This design was run with a modified .lib file in place of the original IHP SG13G2 PDK's. Gate delays, capacitances and power were changed (see the excerpt below), so these are not the results of the original IHP SG13G2. The PDK's .lef, .gds and wire RC files are unchanged.

## src/rtl/display_mux_if.sv

```systemverilog
// display_mux_if: groups the scan, load and display signals of display_mux.
// master drives seq_sel/load/data_in/dp_in/blank_lz; slave drives a/cathodes/busy/ack.
interface display_mux_if;
    logic [10:0] seq_sel;
    logic        load;
    logic [31:0] data_in;
    logic [7:0]  dp_in;
    logic        blank_lz;
    logic [7:0]  a;
    logic [7:0]  cathodes;
    logic        busy;
    logic        ack;

    modport master (
        output seq_sel, load, data_in, dp_in, blank_lz,
        input  a, cathodes, busy, ack
    );

    modport slave (
        input  seq_sel, load, data_in, dp_in, blank_lz,
        output a, cathodes, busy, ack
    );
endinterface

```

## src/rtl/display_mux.sv

```systemverilog
// display_mux: double-buffered 8-digit 7-segment driver with frame-synced update.
// Ports: clk, reset (async active-low), bus (slave: seq_sel/load/data in, a/cathodes/busy/ack out).
module display_mux (
    input  logic          clk,
    input  logic          reset,
    display_mux_if.slave  bus
);

    typedef struct packed {
        logic [31:0] data;
        logic [7:0]  dp;
        logic        blz;
    } disp_t;

    disp_t       shadow_q, shadow_d;
    disp_t       active_q, active_d;
    logic        busy_q, busy_d;
    logic        ack_q, ack_d;
    logic [7:0]  a_q, a_d;
    logic [7:0]  cath_q, cath_d;

    logic        sync;
    logic [2:0]  idx;
    logic [3:0]  nib;
    logic [7:0]  lz;
    logic        blank;
    logic [6:0]  seg;

    function automatic logic [6:0] enc(input logic [3:0] n);
        logic [6:0] s;
        unique case (n)
            4'h0: s = 7'b0000001;
            4'h1: s = 7'b1001111;
            4'h2: s = 7'b0010010;
            4'h3: s = 7'b0000110;
            4'h4: s = 7'b1001100;
            4'h5: s = 7'b0100100;
            4'h6: s = 7'b0100000;
            4'h7: s = 7'b0001111;
            4'h8: s = 7'b0000000;
            4'h9: s = 7'b0000100;
            4'hA: s = 7'b0001000;
            4'hB: s = 7'b1100000;
            4'hC: s = 7'b0110001;
            4'hD: s = 7'b1000010;
            4'hE: s = 7'b0110000;
            4'hF: s = 7'b0111000;
        endcase
        return s;
    endfunction

    always_comb begin
        idx  = bus.seq_sel[2:0];
        // Transfer happens on the last digit of the scan so a frame never mixes values.
        sync = busy_q && (idx == 3'b111);

        shadow_d = shadow_q;
        if (bus.load) begin
            shadow_d = '{data: bus.data_in, dp: bus.dp_in, blz: bus.blank_lz};
        end
        active_d = sync ? shadow_q : active_q;
        busy_d   = bus.load | (busy_q & ~sync);
        ack_d    = sync;

        // lz[k] = nibbles 7..k of the active value are all zero.
        lz[7] = (active_q.data[31:28] == 4'h0);
        for (int k = 6; k >= 0; k--) begin
            lz[k] = lz[k+1] && (active_q.data[4*k +: 4] == 4'h0);
        end

        nib   = active_q.data[{idx, 2'b00} +: 4];
        blank = active_q.blz && (idx != 3'd0) && lz[idx];
        seg   = blank ? 7'b1111111 : enc(nib);

        a_d    = bus.seq_sel[10:3];
        cath_d = {seg, ~active_q.dp[idx]};
    end

    always_ff @(posedge clk or negedge reset) begin
        if (!reset) begin
            shadow_q <= '0;
            active_q <= '0;
            busy_q   <= 1'b0;
            ack_q    <= 1'b0;
            a_q      <= 8'hFF;
            cath_q   <= 8'hFF;
        end else begin
            shadow_q <= shadow_d;
            active_q <= active_d;
            busy_q   <= busy_d;
            ack_q    <= ack_d;
            a_q      <= a_d;
            cath_q   <= cath_d;
        end
    end

    assign bus.a        = a_q;
    assign bus.cathodes = cath_q;
    assign bus.busy     = busy_q;
    assign bus.ack      = ack_q;

endmodule

```

## src/flat_wrapper.sv

```systemverilog
// flat-port wrapper written by rule: the top's interface ports become plain ports
module display_mux_flat 
  (clk, reset, bus_seq_sel, bus_load, bus_data_in, bus_dp_in, bus_blank_lz, bus_a, bus_cathodes, bus_busy, bus_ack);
  display_mux_if bus_i ();
  input  logic clk;
  input  logic reset;
  input wire logic [$bits(bus_i.seq_sel)-1:0] bus_seq_sel;
  input wire logic [$bits(bus_i.load)-1:0] bus_load;
  input wire logic [$bits(bus_i.data_in)-1:0] bus_data_in;
  input wire logic [$bits(bus_i.dp_in)-1:0] bus_dp_in;
  input wire logic [$bits(bus_i.blank_lz)-1:0] bus_blank_lz;
  output wire logic [$bits(bus_i.a)-1:0] bus_a;
  output wire logic [$bits(bus_i.cathodes)-1:0] bus_cathodes;
  output wire logic [$bits(bus_i.busy)-1:0] bus_busy;
  output wire logic [$bits(bus_i.ack)-1:0] bus_ack;
  assign bus_i.seq_sel = bus_seq_sel;
  assign bus_i.load = bus_load;
  assign bus_i.data_in = bus_data_in;
  assign bus_i.dp_in = bus_dp_in;
  assign bus_i.blank_lz = bus_blank_lz;
  assign bus_a = bus_i.a;
  assign bus_cathodes = bus_i.cathodes;
  assign bus_busy = bus_i.busy;
  assign bus_ack = bus_i.ack;
  display_mux u_core (.clk(clk), .reset(reset), .bus(bus_i));
endmodule
```

## config.mk

```make
export PLATFORM = ihp-sg13g2
export DESIGN_NAME = display_mux_flat
export DESIGN_NICKNAME = d
export VERILOG_FILES = /design/src/rtl/display_mux_if.sv /design/src/rtl/display_mux.sv /design/src/flat_wrapper.sv
export SDC_FILE = /design/constraint.sdc
export NUM_CORES = 1
export LEC_CHECK = 0
export BUFFER_PORTS_ARGS = -buffer_cell sg13g2_buf_2
export CORE_MARGIN = 20
export CORE_UTILIZATION = 50
export DETAILED_ROUTE_END_ITERATION = 6
export GPL_TIMING_DRIVEN = 0
export LIB_FILES = /design/modified/sg13g2_stdcell_typ_1p20V_25C.lib
export MAX_ROUTING_LAYER = Metal4
export PLACE_DENSITY_LB_ADDON = 0.25
export SETUP_SLACK_MARGIN = 0.3
export SKIP_CTS_REPAIR_TIMING = 1
export SYNTH_ARGS = -nofsm -noshare
export SYNTH_HDL_FRONTEND = slang
export SYNTH_SLANG_ARGS = --single-unit
```

## constraint.sdc

```tcl
create_clock -name clk -period 1.76 [get_ports clk]
set_clock_uncertainty 0.2 [all_clocks]
set_input_delay 0.528 -clock clk [delete_from_list [all_inputs] [get_ports clk]]
set_output_delay 0.528 -clock clk [all_outputs]
set_load 0.1 [all_outputs]
```

## ihp-sg13g2_excerpts/config.mk

```make
# Excerpt of ihp-sg13g2/config.mk
# A value set with ?= is a default, which the design's own settings replace.
export DONT_USE_CELLS += \
sg13g2_lgcp_1 \
sg13g2_sighold \
sg13g2_slgcp_1 \
sg13g2_dfrbp_2
export CORE_MARGIN ?= 17.5
export PLACE_DENSITY ?= 0.65
export MIN_ROUTING_LAYER    ?= Metal2
export MAX_ROUTING_LAYER    ?= Metal5
```

## ihp-sg13g2_excerpts/tech.lef

```lef
# Excerpt of ihp-sg13g2/lef/sg13g2_tech.lef
LAYER Metal2
  TYPE ROUTING ;
  DIRECTION VERTICAL ;
  PITCH 0.48 ;
  WIDTH 0.20 ;
END Metal2
LAYER Metal3
  TYPE ROUTING ;
  DIRECTION HORIZONTAL ;
  PITCH 0.42 ;
  WIDTH 0.20 ;
END Metal3
LAYER Metal4
  TYPE ROUTING ;
  DIRECTION VERTICAL ;
  PITCH 0.48 ;
  WIDTH 0.20 ;
END Metal4
LAYER Metal5
  TYPE ROUTING ;
  DIRECTION HORIZONTAL ;
  PITCH 0.42 ;
  WIDTH 0.20 ;
END Metal5
# Excerpt of ihp-sg13g2/lef/sg13g2_stdcell.lef
SITE CoreSite
  CLASS CORE ;
  SIZE 0.48 BY 3.78 ;
END CoreSite
```

## ihp-sg13g2_excerpts/setRC.tcl

```tcl
# Excerpt of ihp-sg13g2/setRC.tcl
# kohm/um and pF/um, for estimates until the routed wires are extracted.
set_layer_rc -layer Metal2 -resistance 2.53519E-03 -capacitance 1.69121E-04
set_layer_rc -layer Metal3 -resistance 1.54329E-03 -capacitance 1.82832E-04
set_layer_rc -layer Metal4 -resistance 6.31424E-04 -capacitance 1.66454E-04
set_layer_rc -layer Metal5 -resistance 6.84051E-04 -capacitance 8.57431E-05
set_wire_rc -signal -resistance 2.07259E-03 -capacitance 1.73072E-04
set_wire_rc -clock -resistance 2.48603E-03 -capacitance 1.44812E-04
```

## ihp-sg13g2_excerpts/modified/cells.lib

```liberty
/* modified .lib (not the original values) */
/* An excerpt, not the whole library; the values are the modified ones that the flow read. Cells:
   for some kinds of gate, the type with the most total area after synthesis. It also covers part of
   the worst setup path after synthesis. Some of that path's arcs have their delay table, with only
   the index points near the path's slews and loads. Of an arc's conditions, only those that set its
   delay on the path are kept. The other tables are samples, cut to their first index points.
   Everything else is left out. */
/* /design/modified/sg13g2_stdcell_typ_1p20V_25C.lib (modified) */
library (sg13g2_stdcell_typ_1p20V_25C) {
  delay_model : table_lookup;
  capacitive_load_unit (1,pf);
  leakage_power_unit : "1pW";
  time_unit : "1ns";
  voltage_unit : "1V";
  nom_voltage : 1.2;
  power_lut_template (POWER_7x7ds1) {
    variable_1 : input_transition_time;
    variable_2 : total_output_net_capacitance;
  }
  lu_table_template (TIMING_DELAY_7x7ds1) {
    variable_1 : input_net_transition;
    variable_2 : total_output_net_capacitance;
  }
  power_lut_template (passive_POWER_7x1ds1) {
    variable_1 : input_transition_time;
  }
  cell (sg13g2_a221oi_1) {
    area : 14.5152;
    cell_leakage_power : 80.5066;
    pin (Y) {
      direction : "output";
      function : "!((A1*A2)+(B1*B2)+C1)";
      max_capacitance : 0.3;
      timing () {
        related_pin : "A1";
        timing_sense : negative_unate;
        timing_type : combinational;
        cell_rise (TIMING_DELAY_7x7ds1) {
          index_1 ("0.0186, 0.0966");
          index_2 ("0.001, 0.0234");
          values ( \
            "0.0555308, 0.159822", \
            "0.0702712, 0.175656" \
          );
        }
      }
    }
    pin (A1) {
      direction : "input";
      capacitance : 0.00281822;
      rise_capacitance : 0.00279419;
      fall_capacitance : 0.00284226;
    }
    pin (A2) {
      direction : "input";
      capacitance : 0.00285235;
      rise_capacitance : 0.00289822;
      fall_capacitance : 0.00280648;
    }
    pin (B1) {
      direction : "input";
      capacitance : 0.0027783;
      rise_capacitance : 0.0027704;
      fall_capacitance : 0.00278621;
    }
    pin (B2) {
      direction : "input";
      capacitance : 0.00286956;
      rise_capacitance : 0.00293099;
      fall_capacitance : 0.00280814;
    }
    pin (C1) {
      direction : "input";
      capacitance : 0.0027131;
      rise_capacitance : 0.0027867;
      fall_capacitance : 0.00263951;
    }
  }
  cell (sg13g2_and2_1) {
    area : 9.072;
    cell_leakage_power : 67.4289;
    pin (X) {
      direction : "output";
      function : "(A*B)";
      max_capacitance : 0.3;
      timing () {
        related_pin : "A";
        timing_sense : positive_unate;
        timing_type : combinational;
        cell_rise (TIMING_DELAY_7x7ds1) {
          index_1 ("0.0186, 0.0966, 0.174");
          index_2 ("0.001, 0.0234, 0.039");
          values ( \
            "0.0437563, 0.0891541, 0.117998", \
            "0.0650016, 0.111042, 0.139836", \
            "0.0789433, 0.125529, 0.154472" \
          );
        }
      }
    }
    pin (A) {
      direction : "input";
      capacitance : 0.00221203;
      rise_capacitance : 0.0022136;
      fall_capacitance : 0.00221044;
    }
    pin (B) {
      direction : "input";
      capacitance : 0.00220642;
      rise_capacitance : 0.00225286;
      fall_capacitance : 0.00215998;
    }
  }
  cell (sg13g2_buf_8) {
    area : 23.5872;
    cell_leakage_power : 484.883;
    pin (X) {
      direction : "output";
      function : "A";
      max_capacitance : 2.4;
      timing () {
        related_pin : "A";
        timing_sense : positive_unate;
        timing_type : combinational;
        cell_fall (TIMING_DELAY_7x7ds1) {
          index_1 ("0.0186, 0.0966, 0.174");
          index_2 ("0.001, 0.1872, 0.312");
          values ( \
            "0.0592584, 0.120869, 0.154444", \
            "0.0941861, 0.156934, 0.190565", \
            "0.117441, 0.182223, 0.215868" \
          );
        }
      }
    }
    pin (A) {
      direction : "input";
      capacitance : 0.00693828;
      rise_capacitance : 0.00705417;
      fall_capacitance : 0.0068224;
    }
  }
  cell (sg13g2_dfrbpq_1) {
    area : 48.9888;
    cell_leakage_power : 336.941;
    pin (Q) {
      direction : "output";
      function : "IQ";
      max_capacitance : 0.3;
      timing () {
        related_pin : "CLK";
        timing_sense : non_unate;
        timing_type : rising_edge;
        cell_rise (TIMING_DELAY_7x7ds1) {
          index_1 ("0.0186, 0.0966, 0.174");
          index_2 ("0.001, 0.0234");
          values ( \
            "0.117234, 0.166167", \
            "0.145412, 0.194776", \
            "0.164664, 0.213938" \
          );
        }
      }
    }
    pin (CLK) {
      direction : "input";
      capacitance : 0.00232653;
      rise_capacitance : 0.00249425;
      fall_capacitance : 0.00213085;
      internal_power () {
        rise_power (passive_POWER_7x1ds1) {
          index_1 ("0.0186, 0.0966");
          values ( \
            "0.00740136, 0.00714254" \
          );
        }
      }
    }
    pin (D) {
      direction : "input";
      capacitance : 0.00119248;
      rise_capacitance : 0.00118401;
      fall_capacitance : 0.00120096;
    }
    pin (RESET_B) {
      direction : "input";
      capacitance : 0.00427279;
      rise_capacitance : 0.00428114;
      fall_capacitance : 0.00426584;
    }
    ff (IQ,IQN) {
      clear : "RESET_B'";
      clocked_on : "CLK";
      next_state : "D";
    }
  }
  cell (sg13g2_inv_1) {
    area : 5.4432;
    cell_leakage_power : 23.3112;
    pin (Y) {
      direction : "output";
      function : "!(A)";
      max_capacitance : 0.3;
      timing () {
        related_pin : "A";
        timing_sense : negative_unate;
        timing_type : combinational;
        cell_rise (TIMING_DELAY_7x7ds1) {
          index_1 ("0.0186, 0.0966, 0.174");
          index_2 ("0.001, 0.0234, 0.039");
          values ( \
            "0.0176856, 0.0730113, 0.110198", \
            "0.0342567, 0.109546, 0.148214", \
            "0.042535, 0.138486, 0.181664" \
          );
        }
      }
      internal_power () {
        related_pin : "A";
        rise_power (POWER_7x7ds1) {
          index_1 ("0.0186, 0.0966");
          index_2 ("0.001, 0.0234");
          values ( \
            "0.001488, 0.00191348", \
            "0.00148756, 0.00167663" \
          );
        }
      }
    }
    pin (A) {
      direction : "input";
      capacitance : 0.0026954;
      rise_capacitance : 0.00274405;
      fall_capacitance : 0.00264677;
    }
  }
  cell (sg13g2_mux2_1) {
    area : 18.144;
    cell_leakage_power : 155.194;
    pin (X) {
      direction : "output";
      function : "(!S*A0)+(S*A1)";
      max_capacitance : 0.3;
      internal_power () {
        related_pin : "S";
        rise_power (POWER_7x7ds1) {
          index_1 ("0.0186, 0.0966");
          index_2 ("0.001, 0.0234, 0.039");
          values ( \
            "0.00780602, 0.00813334, 0.00815699", \
            "0.00772747, 0.00803819, 0.00808841" \
          );
        }
      }
    }
    pin (A0) {
      direction : "input";
      capacitance : 0.00236347;
      rise_capacitance : 0.00239956;
      fall_capacitance : 0.00232737;
    }
    pin (A1) {
      direction : "input";
      capacitance : 0.00245192;
      rise_capacitance : 0.00248787;
      fall_capacitance : 0.00241597;
    }
    pin (S) {
      direction : "input";
      capacitance : 0.00429276;
      rise_capacitance : 0.0043321;
      fall_capacitance : 0.00425343;
    }
  }
  cell (sg13g2_mux4_1) {
    area : 38.1024;
    pin (X) {
      direction : "output";
      function : "(A0*(!S0*!S1))+(A1*(S0*!S1))+(A2*(!S0*S1))+(A3*(S0*S1))";
      max_capacitance : 0.3;
      timing () {
        related_pin : "S0";
        timing_sense : negative_unate;
        timing_type : combinational;
        when : "(A2 * !A3 * S1)";
        cell_fall (TIMING_DELAY_7x7ds1) {
          index_1 ("0.0966, 0.174");
          index_2 ("0.001, 0.0234, 0.039");
          values ( \
            "0.138313, 0.185986, 0.209783", \
            "0.153214, 0.200836, 0.224375" \
          );
        }
      }
    }
    pin (A0) {
      direction : "input";
      capacitance : 0.00236504;
      rise_capacitance : 0.002402;
      fall_capacitance : 0.00232808;
    }
    pin (A1) {
      direction : "input";
      capacitance : 0.00234578;
      rise_capacitance : 0.00238047;
      fall_capacitance : 0.0023111;
    }
    pin (A2) {
      direction : "input";
      capacitance : 0.00236389;
      rise_capacitance : 0.00239938;
      fall_capacitance : 0.0023284;
    }
    pin (A3) {
      direction : "input";
      capacitance : 0.00241639;
      rise_capacitance : 0.00245088;
      fall_capacitance : 0.00238189;
    }
    pin (S0) {
      direction : "input";
      capacitance : 0.00701146;
      rise_capacitance : 0.00835606;
      fall_capacitance : 0.00566687;
    }
    pin (S1) {
      direction : "input";
      capacitance : 0.00426534;
      rise_capacitance : 0.0043123;
      fall_capacitance : 0.00421838;
    }
  }
  cell (sg13g2_nand2b_1) {
    area : 9.072;
    cell_leakage_power : 65.5952;
    pin (Y) {
      direction : "output";
      function : "!(!A_N*B)";
      max_capacitance : 0.3;
    }
    pin (A_N) {
      direction : "input";
      capacitance : 0.00219734;
      rise_capacitance : 0.00222666;
      fall_capacitance : 0.00216801;
    }
    pin (B) {
      direction : "input";
      capacitance : 0.00296486;
      rise_capacitance : 0.00308084;
      fall_capacitance : 0.0028489;
    }
  }
  cell (sg13g2_nand3_1) {
    area : 9.072;
    pin (Y) {
      direction : "output";
      function : "!(A*B*C)";
      max_capacitance : 0.3;
      timing () {
        related_pin : "A";
        timing_sense : negative_unate;
        timing_type : combinational;
        cell_rise (TIMING_DELAY_7x7ds1) {
          index_1 ("0.0186, 0.0966, 0.174");
          index_2 ("0.001, 0.0234");
          values ( \
            "0.0130655, 0.0455875", \
            "0.02514, 0.0675077", \
            "0.0311317, 0.0849267" \
          );
        }
      }
    }
    pin (A) {
      direction : "input";
      capacitance : 0.00282217;
      rise_capacitance : 0.00285743;
      fall_capacitance : 0.00278692;
    }
    pin (B) {
      direction : "input";
      capacitance : 0.0029493;
      rise_capacitance : 0.00305261;
      fall_capacitance : 0.00284599;
    }
    pin (C) {
      direction : "input";
      capacitance : 0.00291959;
      rise_capacitance : 0.00303825;
      fall_capacitance : 0.00280093;
    }
  }
  cell (sg13g2_nor4_1) {
    area : 10.8864;
    cell_leakage_power : 35.9142;
    pin (Y) {
      direction : "output";
      function : "!(A+B+C+D)";
      max_capacitance : 0.3;
    }
    pin (A) {
      direction : "input";
      capacitance : 0.00274781;
      rise_capacitance : 0.00271621;
      fall_capacitance : 0.0027794;
    }
    pin (B) {
      direction : "input";
      capacitance : 0.00276276;
      rise_capacitance : 0.00275436;
      fall_capacitance : 0.00277115;
    }
    pin (C) {
      direction : "input";
      capacitance : 0.00273454;
      rise_capacitance : 0.00274728;
      fall_capacitance : 0.0027218;
    }
    pin (D) {
      direction : "input";
      capacitance : 0.00260598;
      rise_capacitance : 0.0026905;
      fall_capacitance : 0.00252147;
    }
  }
  cell (sg13g2_nor4_2) {
    area : 21.7728;
    pin (Y) {
      direction : "output";
      function : "!(A+B+C+D)";
      max_capacitance : 0.6;
      timing () {
        related_pin : "B";
        timing_sense : negative_unate;
        timing_type : combinational;
        cell_rise (TIMING_DELAY_7x7ds1) {
          index_1 ("0.0186, 0.0966");
          index_2 ("0.001, 0.0468, 0.078");
          values ( \
            "0.0808655, 0.289719, 0.429949", \
            "0.100147, 0.31001, 0.450521" \
          );
        }
      }
    }
    pin (A) {
      direction : "input";
      capacitance : 0.00529817;
      rise_capacitance : 0.00523696;
      fall_capacitance : 0.00535937;
    }
    pin (B) {
      direction : "input";
      capacitance : 0.00525979;
      rise_capacitance : 0.00524383;
      fall_capacitance : 0.00527574;
    }
    pin (C) {
      direction : "input";
      capacitance : 0.0052183;
      rise_capacitance : 0.00524414;
      fall_capacitance : 0.00519245;
    }
    pin (D) {
      direction : "input";
      capacitance : 0.00509125;
      rise_capacitance : 0.00526119;
      fall_capacitance : 0.00492132;
    }
  }
  cell (sg13g2_o21ai_1) {
    area : 9.072;
    cell_leakage_power : 53.1888;
    pin (Y) {
      direction : "output";
      function : "!((A1+A2)*B1)";
      max_capacitance : 0.3;
      timing () {
        related_pin : "B1";
        timing_sense : negative_unate;
        timing_type : combinational;
        when : "(!A1 * A2)";
        cell_fall (TIMING_DELAY_7x7ds1) {
          index_1 ("0.0186, 0.0966");
          index_2 ("0.001, 0.0234");
          values ( \
            "0.0195408, 0.0802694", \
            "0.032844, 0.105539" \
          );
        }
      }
    }
    pin (A1) {
      direction : "input";
      capacitance : 0.00286582;
      rise_capacitance : 0.00294455;
      fall_capacitance : 0.00278708;
    }
    pin (A2) {
      direction : "input";
      capacitance : 0.00283951;
      rise_capacitance : 0.00299841;
      fall_capacitance : 0.00268061;
    }
    pin (B1) {
      direction : "input";
      capacitance : 0.00272819;
      rise_capacitance : 0.00280468;
      fall_capacitance : 0.00265169;
    }
  }
  cell (sg13g2_or4_1) {
    area : 14.5152;
    cell_leakage_power : 75.7065;
    pin (X) {
      direction : "output";
      function : "(A+B+C+D)";
      max_capacitance : 0.3;
      timing () {
        related_pin : "A";
        timing_sense : positive_unate;
        timing_type : combinational;
        cell_rise (TIMING_DELAY_7x7ds1) {
          index_1 ("0.0186, 0.0966");
          index_2 ("0.001, 0.0234, 0.039");
          values ( \
            "0.035126, 0.0713393, 0.0943155", \
            "0.0575276, 0.0936614, 0.116645" \
          );
        }
      }
    }
    pin (A) {
      direction : "input";
      capacitance : 0.00256197;
      rise_capacitance : 0.00257501;
      fall_capacitance : 0.00254893;
    }
    pin (B) {
      direction : "input";
      capacitance : 0.00247218;
      rise_capacitance : 0.00250693;
      fall_capacitance : 0.00243744;
    }
    pin (C) {
      direction : "input";
      capacitance : 0.00243975;
      rise_capacitance : 0.00249022;
      fall_capacitance : 0.00238929;
    }
    pin (D) {
      direction : "input";
      capacitance : 0.00235847;
      rise_capacitance : 0.0024617;
      fall_capacitance : 0.00225523;
    }
  }
  cell (sg13g2_xnor2_1) {
    area : 14.5152;
    cell_leakage_power : 134.389;
    pin (Y) {
      direction : "output";
      function : "!(A^B)";
      max_capacitance : 0.3;
      timing () {
        related_pin : "A";
        timing_sense : non_unate;
        timing_type : combinational;
        cell_rise (TIMING_DELAY_7x7ds1) {
          index_1 ("0.0186, 0.0966");
          index_2 ("0.001, 0.0234, 0.039");
          values ( \
            "0.0364454, 0.124898, 0.185152", \
            "0.0548983, 0.146451, 0.206949" \
          );
        }
      }
    }
    pin (A) {
      direction : "input";
      capacitance : 0.00528448;
      rise_capacitance : 0.00531568;
      fall_capacitance : 0.00525328;
    }
    pin (B) {
      direction : "input";
      capacitance : 0.00478301;
      rise_capacitance : 0.00480303;
      fall_capacitance : 0.00476299;
    }
  }
}
```

(results with the modified .lib)
* Yosys cells after proc, flatten, opt, wreduce, memory -nomap -nowiden
Memory sizes are Yosys's and may differ from the RTL's.
Cells that the tools add are included.
** Operators by class
- Bitwise logic cells :: 4
- Order comparisons :: 1
- Mux-type cells :: 5
- $mul :: 0
- Shift-type cells :: 1
- Reduce and logical (&&, ||, !) cells :: 19
- Div/mod/pow operators :: 0
- Equality and inequality tests :: 1
- Add/sub/neg operators :: 0
** Operators with widths (number)
- $logic_not A4 Y1 :: 8
- $shiftx A32 B6 Y4 :: 1
- $logic_and A1 B1 Y1 :: 10
- $mux W7 :: 1
- $bmux W1 S3 :: 2
- $lt A3 B4 Y1 const B :: 1
- $eq A3 B3 Y1 const B :: 1
- $reduce_bool A3 Y1 :: 1
- $mux W1 :: 2
- $not A1 Y1 :: 2
- $and A1 B1 Y1 :: 1
- $or A1 B1 Y1 :: 1
** Word-level totals
- Output and inout bits :: 18
- Input bits :: 55
- Bits in writable memories :: 0
- Bits in latches :: 0
- Word-level logic and storage cells :: 42
- Memories kept :: 1
- ROM bits :: 112
- Flip-flop bits (word level) :: 100
** Memory list
- (no name shown) :: words 16, bits a word 7, rd ports 1, clocked after Yosys merged registers in 0, write ports 0, RTL line display_mux.sv:31 : unique case (n)

* Depth between registers and ports, before layout
- Depth after elaboration :: 12
- Depth in mapped cells :: 7

* Worst setup path before layout
OpenSTA, ideal clock, no wires.
- Kind :: in2reg
- Start :: in bus_seq_sel[0]
- End :: reg u_core.cath_q[4], in the netlist u_core.bus.cathodes[4]
- Data arrival time :: 1042 ps
- Stages on the path :: 6
- Required time :: 1464 ps
- Path slack :: 422 ps
- Cell sequence :: buf_2 > mux4_1 > buf_8 > nand3_1 > o21ai_1 > nor4_2
** On the way
- Word-level cells in the longest chain between the ends :: 4
** Ends and longest elaborated chain
- from (decl) :: RTL line flat_wrapper.sv:7 : input wire logic [$bits(bus_i.seq_sel)-1:0] bus_seq_sel;
- branches (longest 3 deep; another with $mem_v2 Z16 W7)
- $mux W7 (*) :: RTL line display_mux.sv:73 : seg = blank ? 7'b1111111 : enc(nib);
- to (signal assigned) :: RTL line display_mux.sv:93 : cath_q <= cath_d;
- to (decl) :: RTL line display_mux.sv:20 : logic [7:0] cath_q, cath_d;
Mark *: on every way between the ends. The select of a mux whose other input is x is not followed.
A chain may end at the register's enable or synchronous reset.

* Worst setup path after layout
- Start :: in bus_seq_sel[2]
- End :: reg u_core.cath_q[4], in the netlist u_core.bus.cathodes[4]
The elaborated chain is that of the path after synthesis.

* Cells and area after synthesis, for the excerpt's cell types
** Cells by type
- dfrbpq_1 :: number 100, area 4898.9 sq um
- mux2_1 :: number 96, area 1741.8 sq um
- mux4_1 :: number 6, area 228.6 sq um
- inv_1 :: number 31, area 168.7 sq um
- a221oi_1 :: number 6, area 87.1 sq um
- buf_8 :: number 3, area 70.8 sq um
- nor4_1 :: number 6, area 65.3 sq um
- o21ai_1 :: number 5, area 45.4 sq um
- or4_1 :: number 3, area 43.5 sq um
- nand2b_1 :: number 3, area 27.2 sq um
- nand3_1 :: number 3, area 27.2 sq um
- nor4_2 :: number 1, area 21.8 sq um
- xnor2_1 :: number 1, area 14.5 sq um
- and2_1 :: number 1, area 9.1 sq um
- other types (17) :: number 43, area 482.6 sq um
- total :: number 308, area 7932.5 sq um

* Cell delays on the worst setup path before layout
OpenSTA, ideal clock, no wires.
** Start of the path
- Kind :: in2reg
- Arrival at the input port :: 0.5280 ns
** Arcs
- buf_2 :: timing arc A -> X, edge in and out rise -> rise, input transition 0.0000 ns, fanout 10, load capacitance 0.0474 pF, cell delay 0.1109 ns
- mux4_1 :: timing arc S0 -> X, edge in and out rise -> fall, input transition 0.0990 ns, fanout 6, load capacitance 0.0220 pF, cell delay 0.1835 ns
- buf_8 :: timing arc A -> X, edge in and out fall -> fall, input transition 0.0570 ns, fanout 10, load capacitance 0.0320 pF, cell delay 0.0868 ns
- nand3_1 :: timing arc A -> Y, edge in and out fall -> rise, input transition 0.0270 ns, fanout 1, load capacitance 0.0028 pF, cell delay 0.0171 ns
- o21ai_1 :: timing arc B1 -> Y, edge in and out rise -> fall, input transition 0.0166 ns, fanout 1, load capacitance 0.0053 pF, cell delay 0.0307 ns
- nor4_2 :: timing arc B -> Y, edge in and out fall -> rise, input transition 0.0327 ns, fanout 1, load capacitance 0.0012 pF, cell delay 0.0852 ns
** End of the path
- Data arrival time :: 1.0422 ns
- Required time :: 1.4642 ns
- Path slack :: 0.4221 ns

(results with the modified .lib)
==> summary.txt <==
Pwr
  – PD cells: 512 nW/um^2
  – Peak supply drop: 0.00588 V
  – Leak Pwr: 267 nW

Yosys
  – Synth top area share: 0.618
  – Synth area leader: dfrbpq_1
  – Ys flop type: dfrbpq_1
  – Avg Cell Area, Syn: 25.8 um^2
  – Synth cell count leaders: dfrbpq_1 (100), mux2_1 (96), inv_1 (31), nor2_1 (7)
  – Yosys warns: 1
  – Count of cell types in the netlist: 31
  – Mapped Area: roughly 7900 um^2
  – Dominant cells by area after synthesis: dfrbpq_1 (62%), mux2_1 (22%), mux4_1 (2.9%)
  – Sequential share of the synthesized area: 0.618
  – Post-Syn Nets: 363
  – Cell count after synthesis: 308
  – Yosys reg bits: 100
  – Most numerous cell in the Yosys netlist: dfrbpq_1

Global routing
  – Aggregate global-route resource usage: 0.0911
  – Pin count of the biggest net entering global routing: 17
  – First-pass GRT wire length: 20200 um
  – Antenna violations before repair: 0
  – Global route overflow: 0
  – Vias in the first global route: 2987

Timing
  – Final hold violation count: 0
  – Relative slew slack: 0.908
  – Setup violators final: 0
  – RSZ-0062 raised after global routing: true
  – Tightest Pin Transition: around 0.23 ns
  – Min Tclk post-route: about 1.5 ns
  – F_max: 681 MHz
  – Tcrit/Tclk final: 0.834
  – Max-fanout violation count: 1
  – Pins Over Slew Limit: 0

Floorplanning
  – Chip width: between 150 and 200 um
  – N_taps: 0
  – # rows: 32
  – Ports: 73
  – Die H: ~170 um
  – Initial core utilization: 0.521
  – Die area: 27500 um^2
  – CORE AREA: 15200 um^2

Final layout
  – Fin cells: 440
  – Share of cells above drive strength 1: 0.257
  – Fin nets: 485
  – Syn-to-layout area delta: 16.9%
  – N_diodes: 0
  – Core Util, Final: 0.610

Detailed routing
  – Metal2 Wirelength: around 6600 um
  – Metal3 wire length: roughly 6300 um
  – Routed len/inst: a little under 30 um
  – Total number of vias: 2633
  – Metal4 WL: 111 um
  – Routed WL: about 13000 um
  – Vias per inst: 5.98
  – Max Used Layer: Metal4
  – ANT nets after route: 0
  – Pre-antenna DRT Iters: 4
  – First DRT Iteration DRCs: 88
  – Drc violations: 0

Placement
  – IO Port Bufs: between 70 and 80
  – Post-DP HPWL: 10300 um
  – Placed cells: between 400 and 500
  – Routability cong.: 0.636

Critical path
  – Critical Path RT: 1.75 ns
  – Arrival time at the worst endpoint: around 1.5 ns
  – CP Capture Type: flop
  – Crit start category: primary input
  – Peak fanout along the critical path: 8
  – Worst setup path class: primary input to flop

CTS
  – Max Buffers Root-to-Sink: 2
  – Clock latency on the worst-skew pair: 0.29 ns
  – Cts bufs inserted: 17
  – Clock sinks: 100
  – CTS tree: built
  – Root buf cell: buf_4
  – CTS HTree Levels: 4
  – Worst-path clk slew: 0.04 ns

Job
  – Max-Cap Viols: 0

Outcome
  – Outcome: complete, but fails checks
  – Failing checks: fanout limit

Min path
  – Hold Crit Class: flop to flop
-- cell families after synthesis --
logic type,count (synthesis),share of synthesized area
flip-flops,100,0.618
AO/OA/AOI/OAI,17,0.0249
buffers and inverters,49,0.0517
multiplexers,107,0.261
AND/OR/NAND/NOR,34,0.0430
XOR/XNOR,1,0.00183
-- routing by layer --
metal	track usage	up-vias
Metal4	0	0
Metal3	0.113	21
Metal5	-	-
Metal1	-	1425
Metal2	0.153	1187
-- placed cells by master, fill, tap and decap left out, drive strengths merged --
cell type | netlist | final
nand2 | 2 | 2
dfrbpq | 100 | 100
or2 | 1 | 1
nand3b | 1 | 1
or4 | 3 | 3
buf | 17 | 137
and2 | 1 | 1
inv | 32 | 44
a22oi | 2 | 2
nor4 | 7 | 7
nand4 | 1 | 1
mux4 | 6 | 6
mux2 | 101 | 101
nor3 | 2 | 2
o21ai | 5 | 5
a21o | 2 | 2
nor2 | 8 | 8
nand3 | 3 | 3
xnor2 | 1 | 1
nand2b | 3 | 3
a221oi | 6 | 6
a21oi | 2 | 2
nor2b | 2 | 2
-- power by group --
group | internal [mW] | total, mW | switching, mW
logic | 0.457 | 1.05 | 0.594
clock network | 0.668 | 1.16 | 0.490
registers | 2.38 | 2.54 | 0.158
total | 3.51 | 4.75 | 1.24
-- worst max-delay path, cell delays in order --
cell and delay, ns:
buf_2 0.09, buf_16 0.08, buf_2 0.12, mux2_1 0.12, mux4_1 0.16, buf_8 0.09
buf_2 0.10, nand3_1 0.03, o21ai_1 0.04, nor4_2 0.09
-- stage by stage --
step	hold WS (ns)	setup slack [ns]	instance area, um^2	power, mW	TNS (ns)
floorplan	0.00106	0.422	7930	3.30	0
global placement	0.00321	-0.0918	8580	3.56	-7.45
detailed placement	0.00593	-0.0924	8810	3.61	-0.311
CTS	0.0138	0.205	9270	4.78	0
global route	0.0201	0.285	9280	4.97	0
finish	0.0104	0.292	9280	4.75	0
-- registers in the layout, indices dropped and copies added, names as in the netlist --
register	count
u_core.bus.ack	1
u_core.bus.cathodes	8
u_core.bus.busy	1
u_core.active_q	41
u_core.shadow_q	41
u_core.bus.a	8
-- cell type report --
cell class	count	area [um^2]
fillers	732	5940
inverters	32	176
multi-input cells	159	2620
repair buffers	103	885
clock buffers	17	392
plain buffers	17	234
clock inverters	12	65.3
flip-flops and latches	100	4900
-- worst paths after layout --
kind                            cells after the start                          endpoint  slack, ns                             from
worst max-delay path                               10  u_core.bus.cathodes[4]$_DFF_PN1_       0.29                   bus_seq_sel[2]
worst min-delay path                                1   u_core.active_q[17]$_DFFE_PN0P_       0.01  u_core.shadow_q[17]$_DFFE_PN0P_
worst max register to register                      7  u_core.bus.cathodes[4]$_DFF_PN1_       0.71  u_core.active_q[31]$_DFFE_PN0P_
worst min register to register                      1   u_core.active_q[17]$_DFFE_PN0P_       0.01  u_core.shadow_q[17]$_DFFE_PN0P_
max in group asynchronous                           5   u_core.shadow_q[28]$_DFFE_PN0P_       0.41                            reset
min in group asynchronous                           2    u_core.shadow_q[6]$_DFFE_PN0P_       0.32                            reset
Power figures use the tool's default switching activity.
